This design was run with a modified .lib file in place of the original IHP SG13G2 PDK's. Gate delays, capacitances and power were changed (see the excerpt below), so these are not the results of the original IHP SG13G2. The PDK's .lef, .gds and wire RC files are unchanged.

[src/rtl/uart_pkg.sv]
// Shared UART definitions used by the transmit drain engine and the receiver.
package uart_pkg;

    localparam int UART_DATA_BITS = 8;

    typedef enum logic [1:0] {IDLE, START, DATA, STOP} uart_tx_state_t;

    function automatic int clks_per_bit(input int clk_freq, input int baud);
        return clk_freq / baud;
    endfunction

endpackage

[src/rtl/uart_baud_gen.sv]
// Bit-period counter: counts 0..CLKS_PER_BIT-1, flags the terminal count and
// restarts from zero either on that count or on an explicit clear.
module uart_baud_gen #(
    parameter int CLKS_PER_BIT = 434
) (
    input  logic i_clk,
    input  logic i_rst,
    input  logic i_clear,
    output logic o_bit_done
);

    localparam int CW = (CLKS_PER_BIT > 1) ? $clog2(CLKS_PER_BIT) : 1;
    localparam logic [CW-1:0] TC = CW'(CLKS_PER_BIT - 1);

    logic [CW-1:0] r_cnt;

    always_ff @(posedge i_clk or posedge i_rst) begin
        if (i_rst) begin
            r_cnt <= '0;
        end else if (i_clear || o_bit_done) begin
            r_cnt <= '0;
        end else begin
            r_cnt <= r_cnt + CW'(1);
        end
    end

    assign o_bit_done = (r_cnt == TC);

endmodule

[src/rtl/uart_tx_drain.sv]
// Drains the FWFT byte buffer onto the serial line as 8N1 (or 8N2) frames and
// counts completed frames for the debug display.
//
//   state | meaning
//   IDLE  | line high; pop the head byte when enabled and the buffer is non-empty
//   START | start bit (low)
//   DATA  | eight data bits, LSB first
//   STOP  | one or two stop bits (high); frame counted on the last cycle
module uart_tx_drain
    import uart_pkg::*;
#(
    parameter int CLK_FREQ  = 50_000_000,
    parameter int BAUD      = 115200,
    parameter int STOP_BITS = 1,
    parameter int CNT_WIDTH = 16
) (
    input  logic                 i_clk,
    input  logic                 i_rst,
    input  logic                 i_enable,
    input  logic [7:0]           i_rd_data,
    input  logic                 i_rd_valid,
    output logic                 o_rd_en,
    output logic                 o_serial_tx,
    output logic                 o_busy,
    output logic [CNT_WIDTH-1:0] o_sent_count
);

    localparam int CLKS_PER_BIT = clks_per_bit(CLK_FREQ, BAUD);
    localparam logic [2:0] LAST_BIT  = 3'(UART_DATA_BITS - 1);
    localparam logic       LAST_STOP = 1'(STOP_BITS - 1);

    uart_tx_state_t r_state;
    uart_tx_state_t w_state_next;

    logic [UART_DATA_BITS-1:0] r_shift;
    logic [2:0]                r_bit_idx;
    logic                      r_stop_idx;
    logic                      w_accept;
    logic                      w_frame_done;
    logic                      w_bit_done;
    logic                      w_clear;

    uart_baud_gen #(
        .CLKS_PER_BIT(CLKS_PER_BIT)
    ) u_baud_gen (
        .i_clk     (i_clk),
        .i_rst     (i_rst),
        .i_clear   (w_clear),
        .o_bit_done(w_bit_done)
    );

    always_comb begin
        w_state_next = r_state;
        w_accept     = 1'b0;
        w_frame_done = 1'b0;
        case (r_state)
            IDLE: begin
                if (i_enable && i_rd_valid) begin
                    w_accept     = 1'b1;
                    w_state_next = START;
                end
            end
            START: begin
                if (w_bit_done) w_state_next = DATA;
            end
            DATA: begin
                if (w_bit_done && (r_bit_idx == LAST_BIT)) w_state_next = STOP;
            end
            STOP: begin
                if (w_bit_done && (r_stop_idx == LAST_STOP)) begin
                    w_frame_done = 1'b1;
                    w_state_next = IDLE;
                end
            end
            default: w_state_next = IDLE;
        endcase
    end

    // Holding the counter at zero through IDLE makes START begin on a fresh bit period.
    assign w_clear = (r_state == IDLE) || (w_state_next != r_state);

    always_ff @(posedge i_clk or posedge i_rst) begin
        if (i_rst) begin
            r_state      <= IDLE;
            o_serial_tx  <= 1'b1;
            o_rd_en      <= 1'b0;
            o_busy       <= 1'b0;
            o_sent_count <= '0;
            r_shift      <= '0;
            r_bit_idx    <= '0;
            r_stop_idx   <= 1'b0;
        end else begin
            r_state <= w_state_next;
            o_rd_en <= w_accept;
            o_busy  <= (w_state_next != IDLE);
            case (r_state)
                IDLE: begin
                    if (w_accept) begin
                        r_shift     <= i_rd_data;
                        o_serial_tx <= 1'b0;
                        r_bit_idx   <= '0;
                        r_stop_idx  <= 1'b0;
                    end
                end
                START: begin
                    if (w_bit_done) o_serial_tx <= r_shift[0];
                end
                DATA: begin
                    if (w_bit_done) begin
                        if (r_bit_idx == LAST_BIT) begin
                            o_serial_tx <= 1'b1;
                        end else begin
                            o_serial_tx <= r_shift[1];
                            r_shift     <= {1'b0, r_shift[UART_DATA_BITS-1:1]};
                            r_bit_idx   <= r_bit_idx + 3'd1;
                        end
                    end
                end
                STOP: begin
                    if (w_bit_done) begin
                        if (w_frame_done) begin
                            o_sent_count <= o_sent_count + CNT_WIDTH'(1);
                        end else begin
                            r_stop_idx <= r_stop_idx + 1'b1;
                        end
                    end
                end
                default: o_serial_tx <= 1'b1;
            endcase
        end
    end

endmodule

[config.mk]
export PLATFORM = ihp-sg13g2
export DESIGN_NAME = uart_tx_drain
export DESIGN_NICKNAME = d
export VERILOG_FILES = /design/src/rtl/uart_pkg.sv /design/src/rtl/uart_baud_gen.sv /design/src/rtl/uart_tx_drain.sv
export SDC_FILE = /design/constraint.sdc
export NUM_CORES = 1
export LEC_CHECK = 0
export ABC_AREA = 1
export BUFFER_PORTS_ARGS = -buffer_cell sg13g2_buf_2
export CAP_MARGIN = 20
export CORE_MARGIN = 22
export CORE_UTILIZATION = 46
export DETAILED_ROUTE_END_ITERATION = 16
export LIB_FILES = /design/modified/sg13g2_stdcell_typ_1p20V_25C.lib
export PLACE_DENSITY = 0.68
export SLEW_MARGIN = 25
export SYNTH_ARGS = -nofsm -noshare
export SYNTH_HDL_FRONTEND = slang
export SYNTH_SLANG_ARGS = --single-unit
[constraint.sdc]
create_clock -name i_clk -period 1.3 [get_ports i_clk]
set_clock_uncertainty 0.15 [all_clocks]
set_input_delay 0.13 -clock i_clk [delete_from_list [all_inputs] [get_ports i_clk]]
set_output_delay 0.13 -clock i_clk [all_outputs]
set_load 0.02 [all_outputs]
[ihp-sg13g2_excerpts/config.mk]
# Some lines of ihp-sg13g2/config.mk
# A value set with ?= is a default, which the design's own settings replace.
export DONT_USE_CELLS += \
sg13g2_lgcp_1 \
sg13g2_sighold \
sg13g2_slgcp_1 \
sg13g2_dfrbp_2
export CORE_MARGIN ?= 17.5
export PLACE_DENSITY ?= 0.65
export MIN_ROUTING_LAYER    ?= Metal2
export MAX_ROUTING_LAYER    ?= Metal5
[ihp-sg13g2_excerpts/tech.lef]
# Some lines of ihp-sg13g2/lef/sg13g2_tech.lef
LAYER Metal1
  TYPE ROUTING ;
  DIRECTION HORIZONTAL ;
  PITCH 0.42 ;
  WIDTH 0.16 ;
END Metal1
LAYER Metal2
  TYPE ROUTING ;
  DIRECTION VERTICAL ;
  PITCH 0.48 ;
  WIDTH 0.20 ;
END Metal2
LAYER Metal3
  TYPE ROUTING ;
  DIRECTION HORIZONTAL ;
  PITCH 0.42 ;
  WIDTH 0.20 ;
END Metal3
LAYER Metal4
  TYPE ROUTING ;
  DIRECTION VERTICAL ;
  PITCH 0.48 ;
  WIDTH 0.20 ;
END Metal4
LAYER Metal5
  TYPE ROUTING ;
  DIRECTION HORIZONTAL ;
  PITCH 0.42 ;
  WIDTH 0.20 ;
END Metal5
# Some lines of ihp-sg13g2/lef/sg13g2_stdcell.lef
SITE CoreSite
  CLASS CORE ;
  SIZE 0.48 BY 3.78 ;
END CoreSite
[ihp-sg13g2_excerpts/setRC.tcl]
# Some lines of ihp-sg13g2/setRC.tcl
# kohm/um and pF/um, for estimates until the routed wires are extracted.
set_layer_rc -layer Metal2 -resistance 2.53519E-03 -capacitance 1.69121E-04
set_layer_rc -layer Metal3 -resistance 1.54329E-03 -capacitance 1.82832E-04
set_layer_rc -layer Metal4 -resistance 6.31424E-04 -capacitance 1.66454E-04
set_layer_rc -layer Metal5 -resistance 6.84051E-04 -capacitance 8.57431E-05
set_wire_rc -signal -resistance 2.07259E-03 -capacitance 1.73072E-04
set_wire_rc -clock -resistance 2.48603E-03 -capacitance 1.44812E-04
[ihp-sg13g2_excerpts/modified/cells.lib]
/* Modified .lib (not the original IHP SG13G2 values) */
/* Excerpt of the modified library that the flow read. It holds, for a selection of cell families,
   the type with the most instances after synthesis (run 1). Some cells of the worst setup path
   after layout (run 1) are included. Some of that path's arcs have their delay table, with only the
   index points near the path's slews and loads. Of an arc's conditions, only those that set its
   delay on the path are kept. Further tables are examples, with their first few index points only.
   Other cells, attributes and tables are omitted. */
/* /design/modified/sg13g2_stdcell_typ_1p20V_25C.lib (modified) */
library (sg13g2_stdcell_typ_1p20V_25C) {
  delay_model : table_lookup;
  capacitive_load_unit (1,pf);
  leakage_power_unit : "1pW";
  time_unit : "1ns";
  voltage_unit : "1V";
  nom_voltage : 1.2;
  power_lut_template (POWER_7x7ds1) {
    variable_1 : input_transition_time;
    variable_2 : total_output_net_capacitance;
  }
  lu_table_template (TIMING_DELAY_7x7ds1) {
    variable_1 : input_net_transition;
    variable_2 : total_output_net_capacitance;
  }
  power_lut_template (passive_POWER_7x1ds1) {
    variable_1 : input_transition_time;
  }
  cell (sg13g2_a21o_1) {
    area : 12.7008;
    pin (X) {
      direction : "output";
      function : "((A1*A2)+B1)";
      timing () {
        related_pin : "A2";
        timing_sense : positive_unate;
        timing_type : combinational;
        when : "!B1";
        cell_fall (TIMING_DELAY_7x7ds1) {
          index_1 ("0.0186, 0.0966");
          index_2 ("0.001, 0.0234");
          values ( \
            "0.0643539, 0.105621", \
            "0.0843546, 0.126043" \
          );
        }
      }
    }
    pin (A1) {
      direction : "input";
      capacitance : 0.00277193;
    }
    pin (A2) {
      direction : "input";
      capacitance : 0.00286349;
    }
    pin (B1) {
      direction : "input";
      capacitance : 0.00268426;
    }
  }
  cell (sg13g2_a21oi_1) {
    area : 9.072;
    cell_leakage_power : 193.466;
    pin (Y) {
      direction : "output";
      function : "!((A1*A2)+B1)";
    }
    pin (A1) {
      direction : "input";
      capacitance : 0.0030742;
    }
    pin (A2) {
      direction : "input";
      capacitance : 0.00311048;
    }
    pin (B1) {
      direction : "input";
      capacitance : 0.00293586;
    }
  }
  cell (sg13g2_and4_1) {
    area : 14.5152;
    cell_leakage_power : 211.154;
    pin (X) {
      direction : "output";
      function : "(A*B*C*D)";
      timing () {
        related_pin : "A";
        timing_sense : positive_unate;
        timing_type : combinational;
        cell_rise (TIMING_DELAY_7x7ds1) {
          index_1 ("0.0186, 0.0966, 0.174");
          index_2 ("0.001, 0.0234");
          values ( \
            "0.0978534, 0.169119", \
            "0.12372, 0.195575", \
            "0.144845, 0.21749" \
          );
        }
      }
    }
    pin (A) {
      direction : "input";
      capacitance : 0.00165884;
    }
    pin (B) {
      direction : "input";
      capacitance : 0.00174705;
    }
    pin (C) {
      direction : "input";
      capacitance : 0.00174383;
    }
    pin (D) {
      direction : "input";
      capacitance : 0.0017494;
    }
  }
  cell (sg13g2_buf_8) {
    area : 23.5872;
    cell_leakage_power : 990.547;
    pin (X) {
      direction : "output";
      function : "A";
    }
    pin (A) {
      direction : "input";
      capacitance : 0.00625302;
    }
  }
  cell (sg13g2_dfrbpq_1) {
    area : 48.9888;
    cell_leakage_power : 515.621;
    pin (Q) {
      direction : "output";
      function : "IQ";
      timing () {
        related_pin : "CLK";
        timing_sense : non_unate;
        timing_type : rising_edge;
        cell_rise (TIMING_DELAY_7x7ds1) {
          index_1 ("0.0186, 0.0966");
          index_2 ("0.001, 0.0234, 0.039");
          values ( \
            "0.176633, 0.250358, 0.299305", \
            "0.219088, 0.293463, 0.342541" \
          );
        }
      }
    }
    pin (CLK) {
      direction : "input";
      capacitance : 0.00213265;
      internal_power () {
        rise_power (passive_POWER_7x1ds1) {
          index_1 ("0.0186, 0.0966, 0.174");
          values ( \
            "0.0164597, 0.0158841, 0.0159235" \
          );
        }
      }
    }
    pin (D) {
      direction : "input";
      capacitance : 0.00109311;
    }
    pin (RESET_B) {
      direction : "input";
      capacitance : 0.00391673;
    }
    ff (IQ,IQN) {
      clear : "RESET_B'";
      clocked_on : "CLK";
      next_state : "D";
    }
  }
  cell (sg13g2_dlygate4sd3_1) {
    area : 16.3296;
    pin (X) {
      direction : "output";
      function : "A";
      timing () {
        related_pin : "A";
        timing_sense : positive_unate;
        timing_type : combinational;
        cell_rise (TIMING_DELAY_7x7ds1) {
          index_1 ("0.0186, 0.0966");
          index_2 ("0.001, 0.0234");
          values ( \
            "0.286392, 0.351053", \
            "0.320105, 0.384797" \
          );
        }
        cell_fall (TIMING_DELAY_7x7ds1) {
          index_1 ("0.0186, 0.0966, 0.174");
          index_2 ("0.001, 0.0234");
          values ( \
            "0.297912, 0.362753", \
            "0.333722, 0.398544", \
            "0.363721, 0.428595" \
          );
        }
      }
    }
    pin (A) {
      direction : "input";
      capacitance : 0.00109628;
    }
  }
  cell (sg13g2_inv_1) {
    area : 5.4432;
    cell_leakage_power : 71.1936;
    pin (Y) {
      direction : "output";
      function : "!(A)";
      timing () {
        related_pin : "A";
        timing_sense : negative_unate;
        timing_type : combinational;
        cell_rise (TIMING_DELAY_7x7ds1) {
          index_1 ("0.0186, 0.0966");
          index_2 ("0.001, 0.0234");
          values ( \
            "0.0146009, 0.0602768", \
            "0.0282817, 0.0904391" \
          );
        }
      }
      internal_power () {
        related_pin : "A";
        rise_power (POWER_7x7ds1) {
          index_1 ("0.0186, 0.0966");
          index_2 ("0.001, 0.0234");
          values ( \
            "0.00176131, 0.00226493", \
            "0.00176079, 0.00198459" \
          );
        }
      }
    }
    pin (A) {
      direction : "input";
      capacitance : 0.00226529;
    }
  }
  cell (sg13g2_nand2_1) {
    area : 7.2576;
    cell_leakage_power : 80.4331;
    pin (Y) {
      direction : "output";
      function : "!(A*B)";
      timing () {
        related_pin : "A";
        timing_sense : negative_unate;
        timing_type : combinational;
        cell_fall (TIMING_DELAY_7x7ds1) {
          index_1 ("0.0186, 0.0966, 0.174");
          index_2 ("0.001, 0.0234, 0.039");
          values ( \
            "0.0192956, 0.0794509, 0.120245", \
            "0.033876, 0.105983, 0.147313", \
            "0.0420945, 0.128767, 0.172922" \
          );
        }
      }
      internal_power () {
        related_pin : "B";
        rise_power (POWER_7x7ds1) {
          index_1 ("0.0186, 0.0966");
          index_2 ("0.001, 0.0234, 0.039");
          values ( \
            "0.00291559, 0.00313611, 0.00309922", \
            "0.00268757, 0.00293264, 0.00294041" \
          );
        }
      }
    }
    pin (A) {
      direction : "input";
      capacitance : 0.00268391;
    }
    pin (B) {
      direction : "input";
      capacitance : 0.00276965;
    }
  }
  cell (sg13g2_nand2b_1) {
    area : 9.072;
    pin (Y) {
      direction : "output";
      function : "!(!A_N*B)";
      timing () {
        related_pin : "B";
        timing_sense : negative_unate;
        timing_type : combinational;
        cell_fall (TIMING_DELAY_7x7ds1) {
          index_1 ("0.0186, 0.0966");
          index_2 ("0.001, 0.0234, 0.039");
          values ( \
            "0.0242275, 0.0848038, 0.125736", \
            "0.0391482, 0.107498, 0.149022" \
          );
        }
      }
    }
    pin (A_N) {
      direction : "input";
      capacitance : 0.00208523;
    }
    pin (B) {
      direction : "input";
      capacitance : 0.00281359;
    }
  }
  cell (sg13g2_nor2_1) {
    area : 7.2576;
    cell_leakage_power : 140.141;
    pin (Y) {
      direction : "output";
      function : "!(A+B)";
      timing () {
        related_pin : "B";
        timing_sense : negative_unate;
        timing_type : combinational;
        cell_fall (TIMING_DELAY_7x7ds1) {
          index_1 ("0.0186, 0.0966");
          index_2 ("0.001, 0.0234, 0.039");
          values ( \
            "0.0197448, 0.0663665, 0.0973899", \
            "0.0388768, 0.107803, 0.141472" \
          );
        }
      }
    }
    pin (A) {
      direction : "input";
      capacitance : 0.00294946;
    }
    pin (B) {
      direction : "input";
      capacitance : 0.00283149;
    }
  }
  cell (sg13g2_o21ai_1) {
    area : 9.072;
    cell_leakage_power : 176.03;
    pin (Y) {
      direction : "output";
      function : "!((A1+A2)*B1)";
      timing () {
        related_pin : "A1";
        timing_sense : negative_unate;
        timing_type : combinational;
        cell_rise (TIMING_DELAY_7x7ds1) {
          index_1 ("0.0186, 0.0966");
          index_2 ("0.001, 0.0234");
          values ( \
            "0.0728572, 0.243753", \
            "0.10393, 0.279075" \
          );
        }
      }
    }
    pin (A1) {
      direction : "input";
      capacitance : 0.00350641;
    }
    pin (A2) {
      direction : "input";
      capacitance : 0.00347422;
    }
    pin (B1) {
      direction : "input";
      capacitance : 0.00333802;
    }
  }
  cell (sg13g2_xnor2_1) {
    area : 14.5152;
    cell_leakage_power : 325.261;
    pin (Y) {
      direction : "output";
      function : "!(A^B)";
      timing () {
        related_pin : "A";
        timing_sense : non_unate;
        timing_type : combinational;
        cell_rise (TIMING_DELAY_7x7ds1) {
          index_1 ("0.0186, 0.0966, 0.174");
          index_2 ("0.001, 0.0234");
          values ( \
            "0.0359014, 0.123034", \
            "0.0540789, 0.144265", \
            "0.0653712, 0.162602" \
          );
        }
      }
    }
    pin (A) {
      direction : "input";
      capacitance : 0.00517205;
    }
    pin (B) {
      direction : "input";
      capacitance : 0.00468125;
    }
  }
}
(results with the modified .lib)
## Word-level counts from Yosys, hierarchy flattened

Cells that the tools add are included.

| word-level totals | value |
|---|---|
| register bits after elaboration | 42 |
| input bits | 12 |
| output and inout port bits | 19 |
| word-level logic and storage cells | 66 |

| operators by class | value |
|---|---|
| add/subtract/negate cells | 4 |
| eq/ne operators | 12 |
| muxes and demuxes | 26 |
| bitwise operators | 1 |
| reductions and logical operators | 14 |

Operators by type and width:

| cell | count |
|---|---|
| $mux W8 | 3 |
| $add A16 B1 Y16 const B | 1 |
| $pmux W8 S2 | 1 |
| $reduce_and A4 Y1 | 3 |
| $mux W1 | 10 |
| $add A9 B1 Y9 const B | 1 |
| $eq A9 B9 Y1 const B | 1 |
| $mux W3 | 3 |
| $mux W9 | 1 |
| $mux W2 | 4 |
| $pmux W2 S4 | 1 |
| $ne A2 B1 Y1 const B | 3 |
| $ne A2 B2 Y1 const B | 3 |
| $pmux W3 S2 | 1 |
| $reduce_bool A2 Y1 | 3 |
| $eq A2 B2 Y1 const B | 2 |
| $add A3 B1 Y3 const B | 1 |
| $eq A3 B3 Y1 const B | 1 |
| $logic_and A1 B1 Y1 | 3 |
| $pmux W1 S3 | 1 |
| $reduce_and A3 Y1 | 1 |
| $reduce_bool A3 Y1 | 1 |
| $eq A2 B1 Y1 const B | 1 |
| $logic_not A2 Y1 | 1 |
| 5 further kinds | 6 |

## Longest topological paths before layout

Gate-level depths: netlist (run 1).

| logic depth | value |
|---|---|
| word-level depth | 8 |
| depth in mapped cells | 10 |
| depth with buffers taken out | 10 |

## Modules after synthesis

Synthesis (run 1) repeated with hierarchy kept, for this count alone.

| second synthesis, totals | value |
|---|---|
| cell total of the unflattened synthesis | 215 |
| area, all modules | 3,565.3 sq um |

Modules (own cells, without submodules):

| module | times used | cells an instance | area each (sq um) | seq. area each (sq um) |
|---|---|---|---|---|
| uart_tx_drain | 1 | 157 | 2,741.6 | 1,616.6 |
| uart_baud_gen | 1 | 58 | 823.7 | 440.9 |

## Least setup slack after synthesis (run 1)

No wires, ideal clock.

| timing | value |
|---|---|
| path type | register to register |
| start point | reg o_sent_count[2] |
| end point | reg o_sent_count[14] |
| library setup time | 0.136 ns |
| data arrival time | 0.745 ns |
| required time | 1.014 ns |
| path slack | 0.269 ns |
| stages on the path, launching flop included | 9 |
| path buffers | 0 |
| clock period less this slack | 1.031 ns |
| cell sequence | dfrbpq_1 > nand2_2 > nor2_2 > nand4_1 > nor2b_2 > nand4_1 > inv_2 > nand2_1 > xnor2_1 |

| between the ends | value |
|---|---|
| longest elaborated chain between the ends | 1 |

RTL lines:

| item | RTL line | RTL |
|---|---|---|
| from (decl) | uart_tx_drain.sv:25 | `output logic [CNT_WIDTH-1:0] o_sent_count` |
| from (signal assigned) | uart_tx_drain.sv:122 | `o_sent_count <= o_sent_count + CNT_WIDTH'(1);` |
| $add A16 B1 Y16 | uart_tx_drain.sv:122 |  |

No other way between the ends.
A chain may end at the register's enable or synchronous reset.

## Worst setup path after layout (run 1)

| timing | value |
|---|---|
| start point | in i_enable |
| end point | reg r_stop_idx |

| between the ends | value |
|---|---|
| longest elaborated chain between the ends | 5 |

RTL lines:

| item | RTL line | RTL |
|---|---|---|
| from (decl) | uart_tx_drain.sv:19 | `input logic i_enable,` |
| $logic_and A1 B1 Y1 | uart_tx_drain.sv:58 | `if (i_enable && i_rd_valid) begin` |
| $mux W1 | uart_tx_drain.sv:58 |  |
| $mux W1 | uart_tx_drain.sv:56 | `case (r_state)` |
| $ne A2 B2 Y1 (no source line) | - |  |
| $reduce_and A4 Y1 (no source line) | - |  |
| to (signal assigned) | uart_tx_drain.sv:124 | `r_stop_idx <= r_stop_idx + 1'b1;` |
| to (decl) | uart_tx_drain.sv:37 | `logic r_stop_idx;` |

No other way between the ends.

## The excerpt's cells in the synthesized netlist (run 1)

Cells by type:

| library cell | count | area (sq um) |
|---|---|---|
| nand2_1 | 43 | 312.1 |
| dfrbpq_1 | 42 | 2,057.5 |
| inv_1 | 40 | 217.7 |
| nor2_1 | 15 | 108.9 |
| xnor2_1 | 14 | 203.2 |
| a21oi_1 | 13 | 117.9 |
| o21ai_1 | 12 | 108.9 |
| nand2b_1 | 5 | 45.4 |
| buf_8 | 1 | 23.6 |
| and4_1 | 1 | 14.5 |
| a21o_1 | 1 | 12.7 |
| other types (16) | 46 | 464.4 |
| all cells | 233 | 3,686.8 |

## Slew, load and delay along the final worst setup path (run 1)

Extracted parasitics: loads include the wires, and delays are computed at the effective capacitance, not at the whole load.

| start of the path | value |
|---|---|
| path type | input to register |
| input arrival | 0.1300 ns |

Arc by arc:

| library cell | arc | edge in and out | input wire delay (ns) | input slew (ns) | fanout | output load (pF) | cell delay (ns) | output arrival (ns) |
|---|---|---|---|---|---|---|---|---|
| dlygate4sd3_1 | A->X | rise->rise | 0.0000 | 0.0000 | 1 | 0.0026 | 0.2831 | 0.4131 |
| buf_2 | A->X | rise->rise | 0.0000 | 0.0276 | 1 | 0.0046 | 0.0547 | 0.4679 |
| nand2_1 | A->Y | rise->fall | 0.0000 | 0.0182 | 2 | 0.0084 | 0.0391 | 0.5070 |
| dlygate4sd3_1 | A->X | fall->fall | 0.0001 | 0.0368 | 1 | 0.0044 | 0.3161 | 0.8232 |
| a21o_1 | A2->X | fall->fall | 0.0000 | 0.0338 | 1 | 0.0035 | 0.0729 | 0.8961 |
| inv_1 | A->Y | fall->rise | 0.0000 | 0.0183 | 2 | 0.0068 | 0.0262 | 0.9224 |
| nand2b_1 | B->Y | rise->fall | 0.0000 | 0.0242 | 2 | 0.0081 | 0.0447 | 0.9672 |
| nor2_1 | B->Y | fall->rise | 0.0001 | 0.0383 | 1 | 0.0046 | 0.0568 | 1.0241 |
| nor2_1 | B->Y | rise->fall | 0.0000 | 0.0536 | 1 | 0.0017 | 0.0300 | 1.0541 |

| at the end point | value |
|---|---|
| data arrival time | 1.0541 ns |
| required time | 1.1977 ns |
| path slack | 0.1435 ns |

(results with the modified .lib)
==> results by group, run 1 <==
Clock network
  – Clock Pin Slew Worst Setup and Hold Paths: roughly 0.030 ns
  – CTS sink cnt: 42
  – CTS Buffer Depth: 2
  – CTS tree: done
  – Root Buffer: buf_4
  – H-tree depth: 3
  – Worst skew pair latency: between 0.15 and 0.2 ns
  – Post-CTS Setup Bufs: 0
  – Total CTS buffers: 9

Route
  – First-pass DRT Iterations: 5
  – Vias: around 1500
  – DRC Markers: 0
  – Initial drt markers: 54
  – Drt wl/cell: 19.0 um
  – DRT Wirelength: approximately 5.5 mm
  – DRT antenna net count: 0
  – Vias per cell: 5.27

STA
  – Tcrit/Tclk final: 0.890
  – Setup TNS: 0 ns
  – Tmin final: roughly 1.2 ns
  – Max-fanout violation count: 0
  – Max Fclk: roughly 860 MHz
  – Final hold violation count: 0
  – Slew @ Worst Pin: 0.174 ns
  – Worst slew margin: 0.931
  – RSZ-0062 raised after global routing: no
  – Final setup vio count: 0
  – Final Max Tran Viols: 0

Layout
  – Final core utilization: 0.547
  – Diodes inserted: 0
  – Area Growth Syn to Fin: 15.1%
  – Nets: 300
  – Final non-filler cell total: ~290
  – Layout cell share with drive strength beyond 1: 0.199
  – Finished Cell Area: between 4000 and 5000 um^2

Synthesis
  – Top post-synthesis cells by count: 43 x nand2_1, 42 x dfrbpq_1, 40 x inv_1
  – Synthesis Warnings: 1
  – Synth cell types: 27
  – Synthesized net count: about 250
  – Dominant synthesized flop cell: dfrbpq_1
  – Most common cell in the synthesized netlist: nand2_1
  – Post-synth top area share: 0.558
  – Post-Syn Area per Cell: between 15 and 20 um^2
  – Ranking of synthesized cells by area: dfrbpq_1 56%, nand2_1 8.5%, inv_1 5.9%, xnor2_1 5.5%, nand3_1 3.9%
  – Post-Syn Area: ~3700 um^2
  – #FFs+latches synth: 42
  – Cell taking the most area after synthesis: dfrbpq_1
  – Post-synthesis sequential area ratio: 0.558
  – Syn Inst Count: roughly 230

Power
  – Tot Pwr: ~3.1 mW
  – VDD IR max: roughly 5.0 mV
  – Leakage: ~370 nW
  – Power per standard cell area: 728 nW/um^2

Hold path
  – Worst Hold Path Cells: 4
  – Worst Hold Class: in2reg

GRT
  – First-pass GRT wire length: roughly 9.0 mm
  – Largest net degree at the start of global routing: 9
  – Via count of the first global-routing pass: approximately 1500
  – Global route overflow: 0
  – All-Layer GR Usage: 0.0463
  – Initial antenna violation count: 0

Placed design
  – Final RePlAce weighted congestion: slightly below 0.5
  – Hpwl dp: ~4.3 mm
  – Cell count after placement: around 270
  – IO Port Bufs: 30
  – Placed Area: ~4000 um^2

Worst setup path
  – Worst setup path class: in2reg
  – Worst Path Max Fanout: 2
  – Critical path required time: 1.20 ns
  – Worst Reg-to-Reg Cells: 8
  – Arrival time worst endpoint: around 1.1 ns
  – CP Capture Type: register
  – Startpoint class of the critical path: primary input

Outcome
  – Status: finished, final reports clean

Floorplan
  – Core outline area: 7760 um^2
  – IO Count: 31
  – Row cnt: 23
  – Initial core utilization: 0.475
  – Die Wd: ~130 um
  – Die Footprint: approximately 18000 um^2
  – N_taps: 0
  – Die H: 134 um

Run
  – Max Cap Violations: 0
==> through the flow <==
stage / hold WS, ns / setup WS, ns
4_1_cts: 0.00740 / 0.139
3_5_place_dp: 0.122 / 0.204
5_1_grt: 0.0105 / 0.0813
3_3_place_gp: 0.124 / 0.241
2_1_floorplan: 0.0896 / 0.269
6_report: 0.0114 / 0.144
==> state kept, by name (all words and copies together) (netlist names) <==
name	count
o_busy	1
o_rd_en	1
o_sent_count	16
o_serial_tx	1
r_bit_idx	3
r_shift	8
r_state	2
r_stop_idx	1
u_baud_gen.r_cnt	9
==> where the power goes <==
group / switching [mW] / internal (mW)
logic: 0.0208 / 0.0241
clock network: 0.254 / 0.270
registers: 0 / 2.52
total: 0.275 / 2.81
==> layer usage <==
metal   track usage  wire length, um  vias up
Metal1            -                -      869
Metal2        0.117             3070      652
Metal3       0.0733             2400       19
Metal4            0               71        0
Metal5            0                0        -
==> layout by cell type, fill, tap and decap left out, types with 3 or more instances in the layout <==
cell type	n
buf_1	11
xnor2_1	14
inv_2	5
nand2_2	3
nor2_2	4
nand3_1	16
nor2_1	15
nand2_1	43
buf_2	31
inv_4	4
dfrbpq_1	42
inv_1	46
dlygate4sd3_1	4
nand2b_1	5
nand4_1	4
o21ai_1	12
buf_4	9
a21oi_1	13
==> worst max-delay path: stages <==
cell and delay, ns:
dlygate4sd3_1 0.28, buf_2 0.05, nand2_1 0.04, dlygate4sd3_1 0.32, a21o_1 0.07, inv_1 0.03
nand2b_1 0.04, nor2_1 0.06, nor2_1 0.03
==> cell families after synthesis <==
logic type | synth area share
AOI/OAI and AO/OA | 0.0718
xor gates and xnor gates | 0.0591
buffers and inverters | 0.0896
DFF | 0.558
and+or+nand+nor | 0.221
==> cell type report <==
class | count | area, um^2
flip-flops and latches | 42 | 2060
multi-input cells | 140 | 1300
inverters | 49 | 298
clock inverters | 6 | 32.7
fillers | 445 | 3520
repair buffers | 46 | 426
clock buffers | 9 | 131
==> worst paths after layout <==
kind	startpoint	to	slack (ns)
max in group asynchronous	i_rst	r_bit_idx[1]	0.62
min reg2reg	u_baud_gen.r_cnt[5]	u_baud_gen.r_cnt[5]	0.13
max reg2reg	r_state[0]	r_bit_idx[0]	0.20
min in group asynchronous	i_rst	u_baud_gen.r_cnt[5]	0.08
min	i_rd_valid	o_rd_en	0.01
max	i_enable	r_stop_idx	0.14
==> what timing repair did <==
item	CTS	global route
gates resized for setup	0	0
endpoints found under the hold margin	3	0
hold buffers	4	0
setup endpoints to repair	0	0
No activity file was read; power rests on OpenSTA's default activity.
==> run 2, diff against run 1 <==
- CORE_MARGIN: 22 -> not set
- CORE_UTILIZATION: 46 -> 45
- PLACE_DENSITY: 0.68 -> 0.67
- RECOVER_POWER: not set -> 25
(results with the modified .lib)
==> run 2 against run 1 <==
  * Via count down 0.26%
  * Maximum frequency up 2.3%
  * Highest routed layer unchanged
  * Critical endpoint unchanged
  * Largest power group unchanged
  * Critical path type unchanged
  * Die area down 12%
  * Register-to-register slack about the same
  * Flip-flop and latch count unchanged
==> results by group, run 2 (same netlist as run 1, synthesis figures left out) <==
Layout
  – Final core utilization: 0.542
  – Diodes inserted: 0
  – Max reg flops: 16
  – Nets: approximately 300
  – Finished Cell Area: about 4300 um^2
  – # fillers: approximately 460
  – Commonest non-fill, non-tap cell in the layout: inv_1
  – Top flop regs: o_sent_count (16), u_baud_gen.r_cnt (9), r_shift (8)
  – Top reg by flops: o_sent_count
  – Area Growth Syn to Fin: 15.3%
  – Area of the multi-input gates: 1300 um^2
  – Commonest cells after routing, fill and taps aside: 46 x inv_1, 43 x nand2_1, 42 x dfrbpq_1, 31 x buf_2, 16 x nand3_1
  – Layout cell share with drive strength beyond 1: 0.198
  – Register Area: roughly 2100 um^2

Worst setup path
  – Buf/Inv on CP: 4
  – Worst R2R Start: r_state[0]
  – Worst Reg-to-Reg Cells: 9
  – Critical path required time: around 1.2 ns
  – Startpoint class of the critical path: primary input
  – Flop-to-flop setup slack: roughly 0.19 ns
  – Critical Path, Cell by Cell: dlygate4sd3_1 > buf_2 > nand2_1 > dlygate4sd3_1 > a21o_1 > inv_1 > nand2b_1 > nor2_1 > nor2_1
  – Arrival time worst endpoint: around 1.0 ns
  – Worst R2R End: r_shift[5]
  – Cell class contributing the biggest share of worst-path delay: buffers and inverters
  – Slowest cell on crit path: dlygate4sd3_1
  – Worst setup path class: in2reg
  – CP Capture Type: register
  – Worst Path Max Fanout: 2
  – Slowest stage delay, CP: ~0.31 ns

STA
  – Max Fclk: slightly below 900 MHz
  – Hold slack: around 0.0078 ns
  – Final Max Tran Viols: 0
  – Setup TNS: 0 ns
  – RSZ-0062 raised after global routing: no
  – Worst slew margin: 0.932
  – Tcrit/Tclk final: 0.869
  – Max-fanout violation count: 0
  – Tmin final: 1.13 ns
  – Final setup vio count: 0
  – Slew @ Worst Pin: between 0.15 and 0.2 ns
  – Final hold violation count: 0

Route
  – DRC Markers: 0
  – Initial drt markers: 59
  – DRT antenna net count: 0
  – Vias: ~1500
  – First-pass DRT Iterations: 4
  – DRT Wirelength: approximately 5.6 mm
  – Drt wl/cell: 19.1 um
  – Vias per cell: 5.24

Floorplan
  – Initial core utilization: 0.470
  – Die Wd: roughly 130 um
  – N_taps: 0
  – Die H: about 130 um
  – IO Count: 31
  – Die Footprint: approximately 16000 um^2
  – Row cnt: 23
  – Core outline area: between 7000 and 8000 um^2

Clock network
  – H-tree depth: 3
  – Worst skew pair latency: around 0.17 ns
  – CTS Buffer Depth: 2
  – Clock Pin Slew Worst Setup and Hold Paths: 0.03 ns
  – Post-CTS Setup Bufs: 0
  – CTS tree: done
  – Root Buffer: buf_4
  – CTS sink cnt: 42
  – Total CTS buffers: 9

Placed design
  – Final RePlAce weighted congestion: about 0.50
  – Placed Area: about 4000 um^2
  – IO Port Bufs: 30
  – Hpwl dp: about 4.2 mm

Hold path
  – Hold_sp: i_rd_valid
  – Worst Hold Path Cells: 4
  – Worst Hold Class: in2reg
  – Hold Crit Endpoint: o_rd_en

GRT
  – First-pass GRT wire length: between 9 and 10 mm
  – All-Layer GR Usage: 0.0547
  – Largest net degree at the start of global routing: 9
  – Initial antenna violation count: 0
  – Global route overflow: 0
  – Via count of the first global-routing pass: about 1700

Power
  – Power per standard cell area: approximately 730 nW/um^2
  – VDD IR max: about 14 mV
  – Leakage: ~380 nW
  – Tot Pwr: approximately 3.1 mW

Run
  – Max Cap Violations: 0

Outcome
  – Status: finished, final reports clean
run 2: power by group:
part	internal [mW]	total, mW	switching (mW)
Combinational	0.0238	0.0456	0.0218
Sequential	2.52	2.52	0
Clock	0.270	0.523	0.253
run 2: worst max path at each step:
stage                                  end  slack, ns            start  depth (start not counted)
final                           r_stop_idx       0.17         i_enable                          9
after global routing            r_shift[5]       0.05       r_state[1]                          8
after CTS                       r_stop_idx       0.16         i_enable                          9
after detailed placement        r_shift[5]       0.21       r_state[1]                          8
after global placement          r_shift[4]       0.26       r_state[1]                          8
after floorplan           o_sent_count[14]       0.27  o_sent_count[2]                          8
run 2: final cells by class:
cell class              count  share of cell area
flip-flops and latches     42               0.484
multi-input cells         140               0.306
repair buffers             47               0.102
inverters                  49              0.0700
clock buffers               9              0.0307
clock inverters             6             0.00768
run 2: worst register-to-register path: stages, from the launching register on:
cell and delay [ns]:
dfrbpq_1 0.24, inv_1 0.03, nand2_1 0.07, inv_1 0.05
buf_1 0.11, buf_1 0.14, nor2_1 0.06, a21oi_1 0.05
nand2_1 0.04, o21ai_1 0.03
run 2: per-layer routing:
layer	global-route usage	routed length (um)	up-vias
Metal5	0	0	-
Metal3	0.0858	2420	9
Metal2	0.139	3150	656
Metal1	-	-	871
Metal4	0	22	0
run 2: per-stage QoR:
step           std cells  setup WS [ns]
6_report             293          0.170
5_1_grt              293         0.0535
4_1_cts              293          0.165
3_5_place_dp         274          0.207
3_3_place_gp         274          0.260
2_1_floorplan        233          0.269
run 2: repair_timing:
action                    4_1_cts  5_1_grt
hold endpoints to repair        3        0
gates resized for setup         0        0
hold buffers                    4        0
==> run 3, diff against run 2 <==
- CELL_PAD_IN_SITES_DETAIL_PLACEMENT: not set -> 2
- CELL_PAD_IN_SITES_GLOBAL_PLACEMENT: not set -> 2
- CORE_UTILIZATION: 45 -> 37
- PLACE_DENSITY: 0.67 -> 0.8
(results with the modified .lib)
==> run 3 against run 2 <==
  * Global-route usage barely moved
  * Maximum frequency fell by 1.1%
  * Register-to-register slack got worse by 0.02 ns
  * Critical path depth did not move
  * Die area rose by 15%
  * Clock-buffer cell count did not move
  * Hold slack improved by 0.0011 ns
  * Flip-flop and latch count did not move
  * Sequential power barely moved
  * Via count rose by 2.5%
  * Final area did not move
  * Largest power group unchanged
  * Highest routed layer unchanged
==> results by group, run 3 (same netlist as run 1, synthesis figures left out) <==
Layout
  – Max reg flops: 16
  – Diodes inserted: 0
  – Commonest cells after routing, fill and taps aside: 46 x inv_1, 43 x nand2_1, 42 x dfrbpq_1, 31 x buf_2, 16 x nand3_1
  – Final non-filler cell total: between 200 and 300
  – Layout cell share with drive strength beyond 1: 0.198
  – Top reg by flops: o_sent_count
  – Commonest non-fill, non-tap cell in the layout: inv_1
  – Area Growth Syn to Fin: 15.3%
  – Top flop regs: o_sent_count (16), u_baud_gen.r_cnt (9), r_shift (8)
  – Nets: between 300 and 400

Outcome
  – Status: finished, final reports clean

Floorplan
  – IO Count: 31
  – Die H: between 100 and 150 um
  – Initial core utilization: 0.378
  – N_taps: 0
  – Row cnt: 26
  – Die Footprint: approximately 18000 um^2
  – Die Wd: around 130 um
  – Core outline area: between 9000 and 10000 um^2

STA
  – RSZ-0062 raised after global routing: no
  – Tcrit/Tclk final: 0.879
  – Setup TNS: 0 ns
  – Setup WS post-layout: about 0.16 ns
  – Worst slew margin: 0.927
  – Max-fanout violation count: 0
  – Tmin final: roughly 1.1 ns
  – Final Max Tran Viols: 0
  – Final setup vio count: 0
  – Slew @ Worst Pin: 0.182 ns
  – Max Fclk: ~900 MHz
  – Final hold violation count: 0

Route
  – First-pass DRT Iterations: 4
  – DRT antenna net count: 0
  – DRC Markers: 0
  – Initial drt markers: 100
  – DRT Wirelength: roughly 6.5 mm
  – Vias: approximately 1600
  – Drt wl/cell: about 22 um
  – Vias per cell: about 5.4

Hold path
  – Worst Hold Class: in2reg
  – Hold Crit Endpoint: o_rd_en
  – Worst Hold Path Cells: 4
  – Hold_sp: i_rd_valid

Clock network
  – Root Buffer: buf_4
  – Total CTS buffers: 9
  – Post-CTS Setup Bufs: 0
  – Clock Pin Slew Worst Setup and Hold Paths: about 0.03 ns
  – Worst skew pair latency: 0.18 ns
  – Post-CTS Resized: 0
  – CTS tree: done
  – # hold bufs at CTS: 4
  – CTS sink cnt: 42
  – H-tree depth: 3
  – CTS Buffer Depth: 2

Worst setup path
  – Critical path required time: ~1.2 ns
  – CP Capture Type: register
  – Startpoint class of the critical path: primary input
  – Worst R2R Start: r_state[0]
  – Worst R2R End: r_bit_idx[0]
  – Worst Path Max Fanout: 2
  – Worst Reg-to-Reg Cells: 8
  – Worst setup path class: in2reg
  – Arrival time worst endpoint: approximately 1.1 ns
  – Flop-to-flop setup slack: 0.17 ns

Power
  – Leakage: ~570 nW
  – VDD IR max: about 5.6 mV
  – Power per standard cell area: around 730 nW/um^2

Placed design
  – Pre-CTS setup slack: around 0.17 ns
  – Hpwl dp: ~5 mm
  – Final RePlAce weighted congestion: 0.490
  – Cell count after placement: ~270
  – IO Port Bufs: 30

GRT
  – All-Layer GR Usage: 0.0542
  – Global route overflow: 0
  – Metal3 Resource Use GR: 0.0814
  – Largest net degree at the start of global routing: 9
  – First-pass GRT wire length: 10.8 mm
  – Global Route Metal4 Usage: 0
  – Via count of the first global-routing pass: about 1800
  – Metal2 Resource Use GR: 0.143
  – Global routing's busiest layer: Metal2
  – Initial antenna violation count: 0

Run
  – Max Cap Violations: 0
[run 3: cell counts in the layout (fill, tap and decap cells not counted)]
No cell type changed its count.
[run 3: final cells by class]
| type | instances | area, um^2 |
|---|---|---|
| Inverter | 49 | 298 |
| Multi-Input combinational cell | 140 | 1300 |
| Fill cell | 664 | 5510 |
| Sequential cell | 42 | 2060 |
| Timing Repair Buffer | 47 | 434 |
| Clock buffer | 9 | 131 |
| Clock inverter | 6 | 32.7 |
[run 3: report_power, final]
group | total, mW | internal (mW) | switching, mW
clock network | 0.534 | 0.270 | 0.263
registers | 2.52 | 2.52 | 0
logic | 0.0461 | 0.0241 | 0.0220
[run 3: through the flow]
stage | instance area, um^2 | hold WS, ns | power, mW | utilization
floorplan | 3690 | 0.0896 | 2.56 | -
global placement | 4030 | 0.120 | 2.58 | 0.412
detailed placement | 4030 | 0.125 | 2.58 | 0.412
CTS | 4250 | 0.000919 | 3.12 | 0.436
global route | 4250 | 0.00405 | 3.18 | 0.435
finish | 4250 | 0.00885 | 3.10 | 0.435
[run 3: worst max-delay path by stage]
stage	startpoint	endpoint	cells after the start
floorplan	o_sent_count[2]	o_sent_count[14]	8
global placement	r_state[0]	r_shift[2]	8
detailed placement	r_state[0]	r_shift[1]	8
CTS	r_state[0]	r_shift[1]	8
global route	r_state[0]	r_bit_idx[0]	8
finish	i_enable	r_stop_idx	9
[run 3: routing by layer]
| metal | wire length, um | vias to the layer above |
|---|---|---|
| Metal1 | - | 874 |
| Metal2 | 3890 | 691 |
| Metal3 | 2580 | 10 |
| Metal4 | 30 | 0 |
| Metal5 | 0 | - |
[run 3: worst max-delay path: stages]
cell and delay, ns:
dlygate4sd3_1 0.29, buf_2 0.06, nand2_1 0.03, dlygate4sd3_1 0.31, a21o_1 0.07, inv_1 0.02
nand2b_1 0.05, nor2_1 0.05, nor2_1 0.03
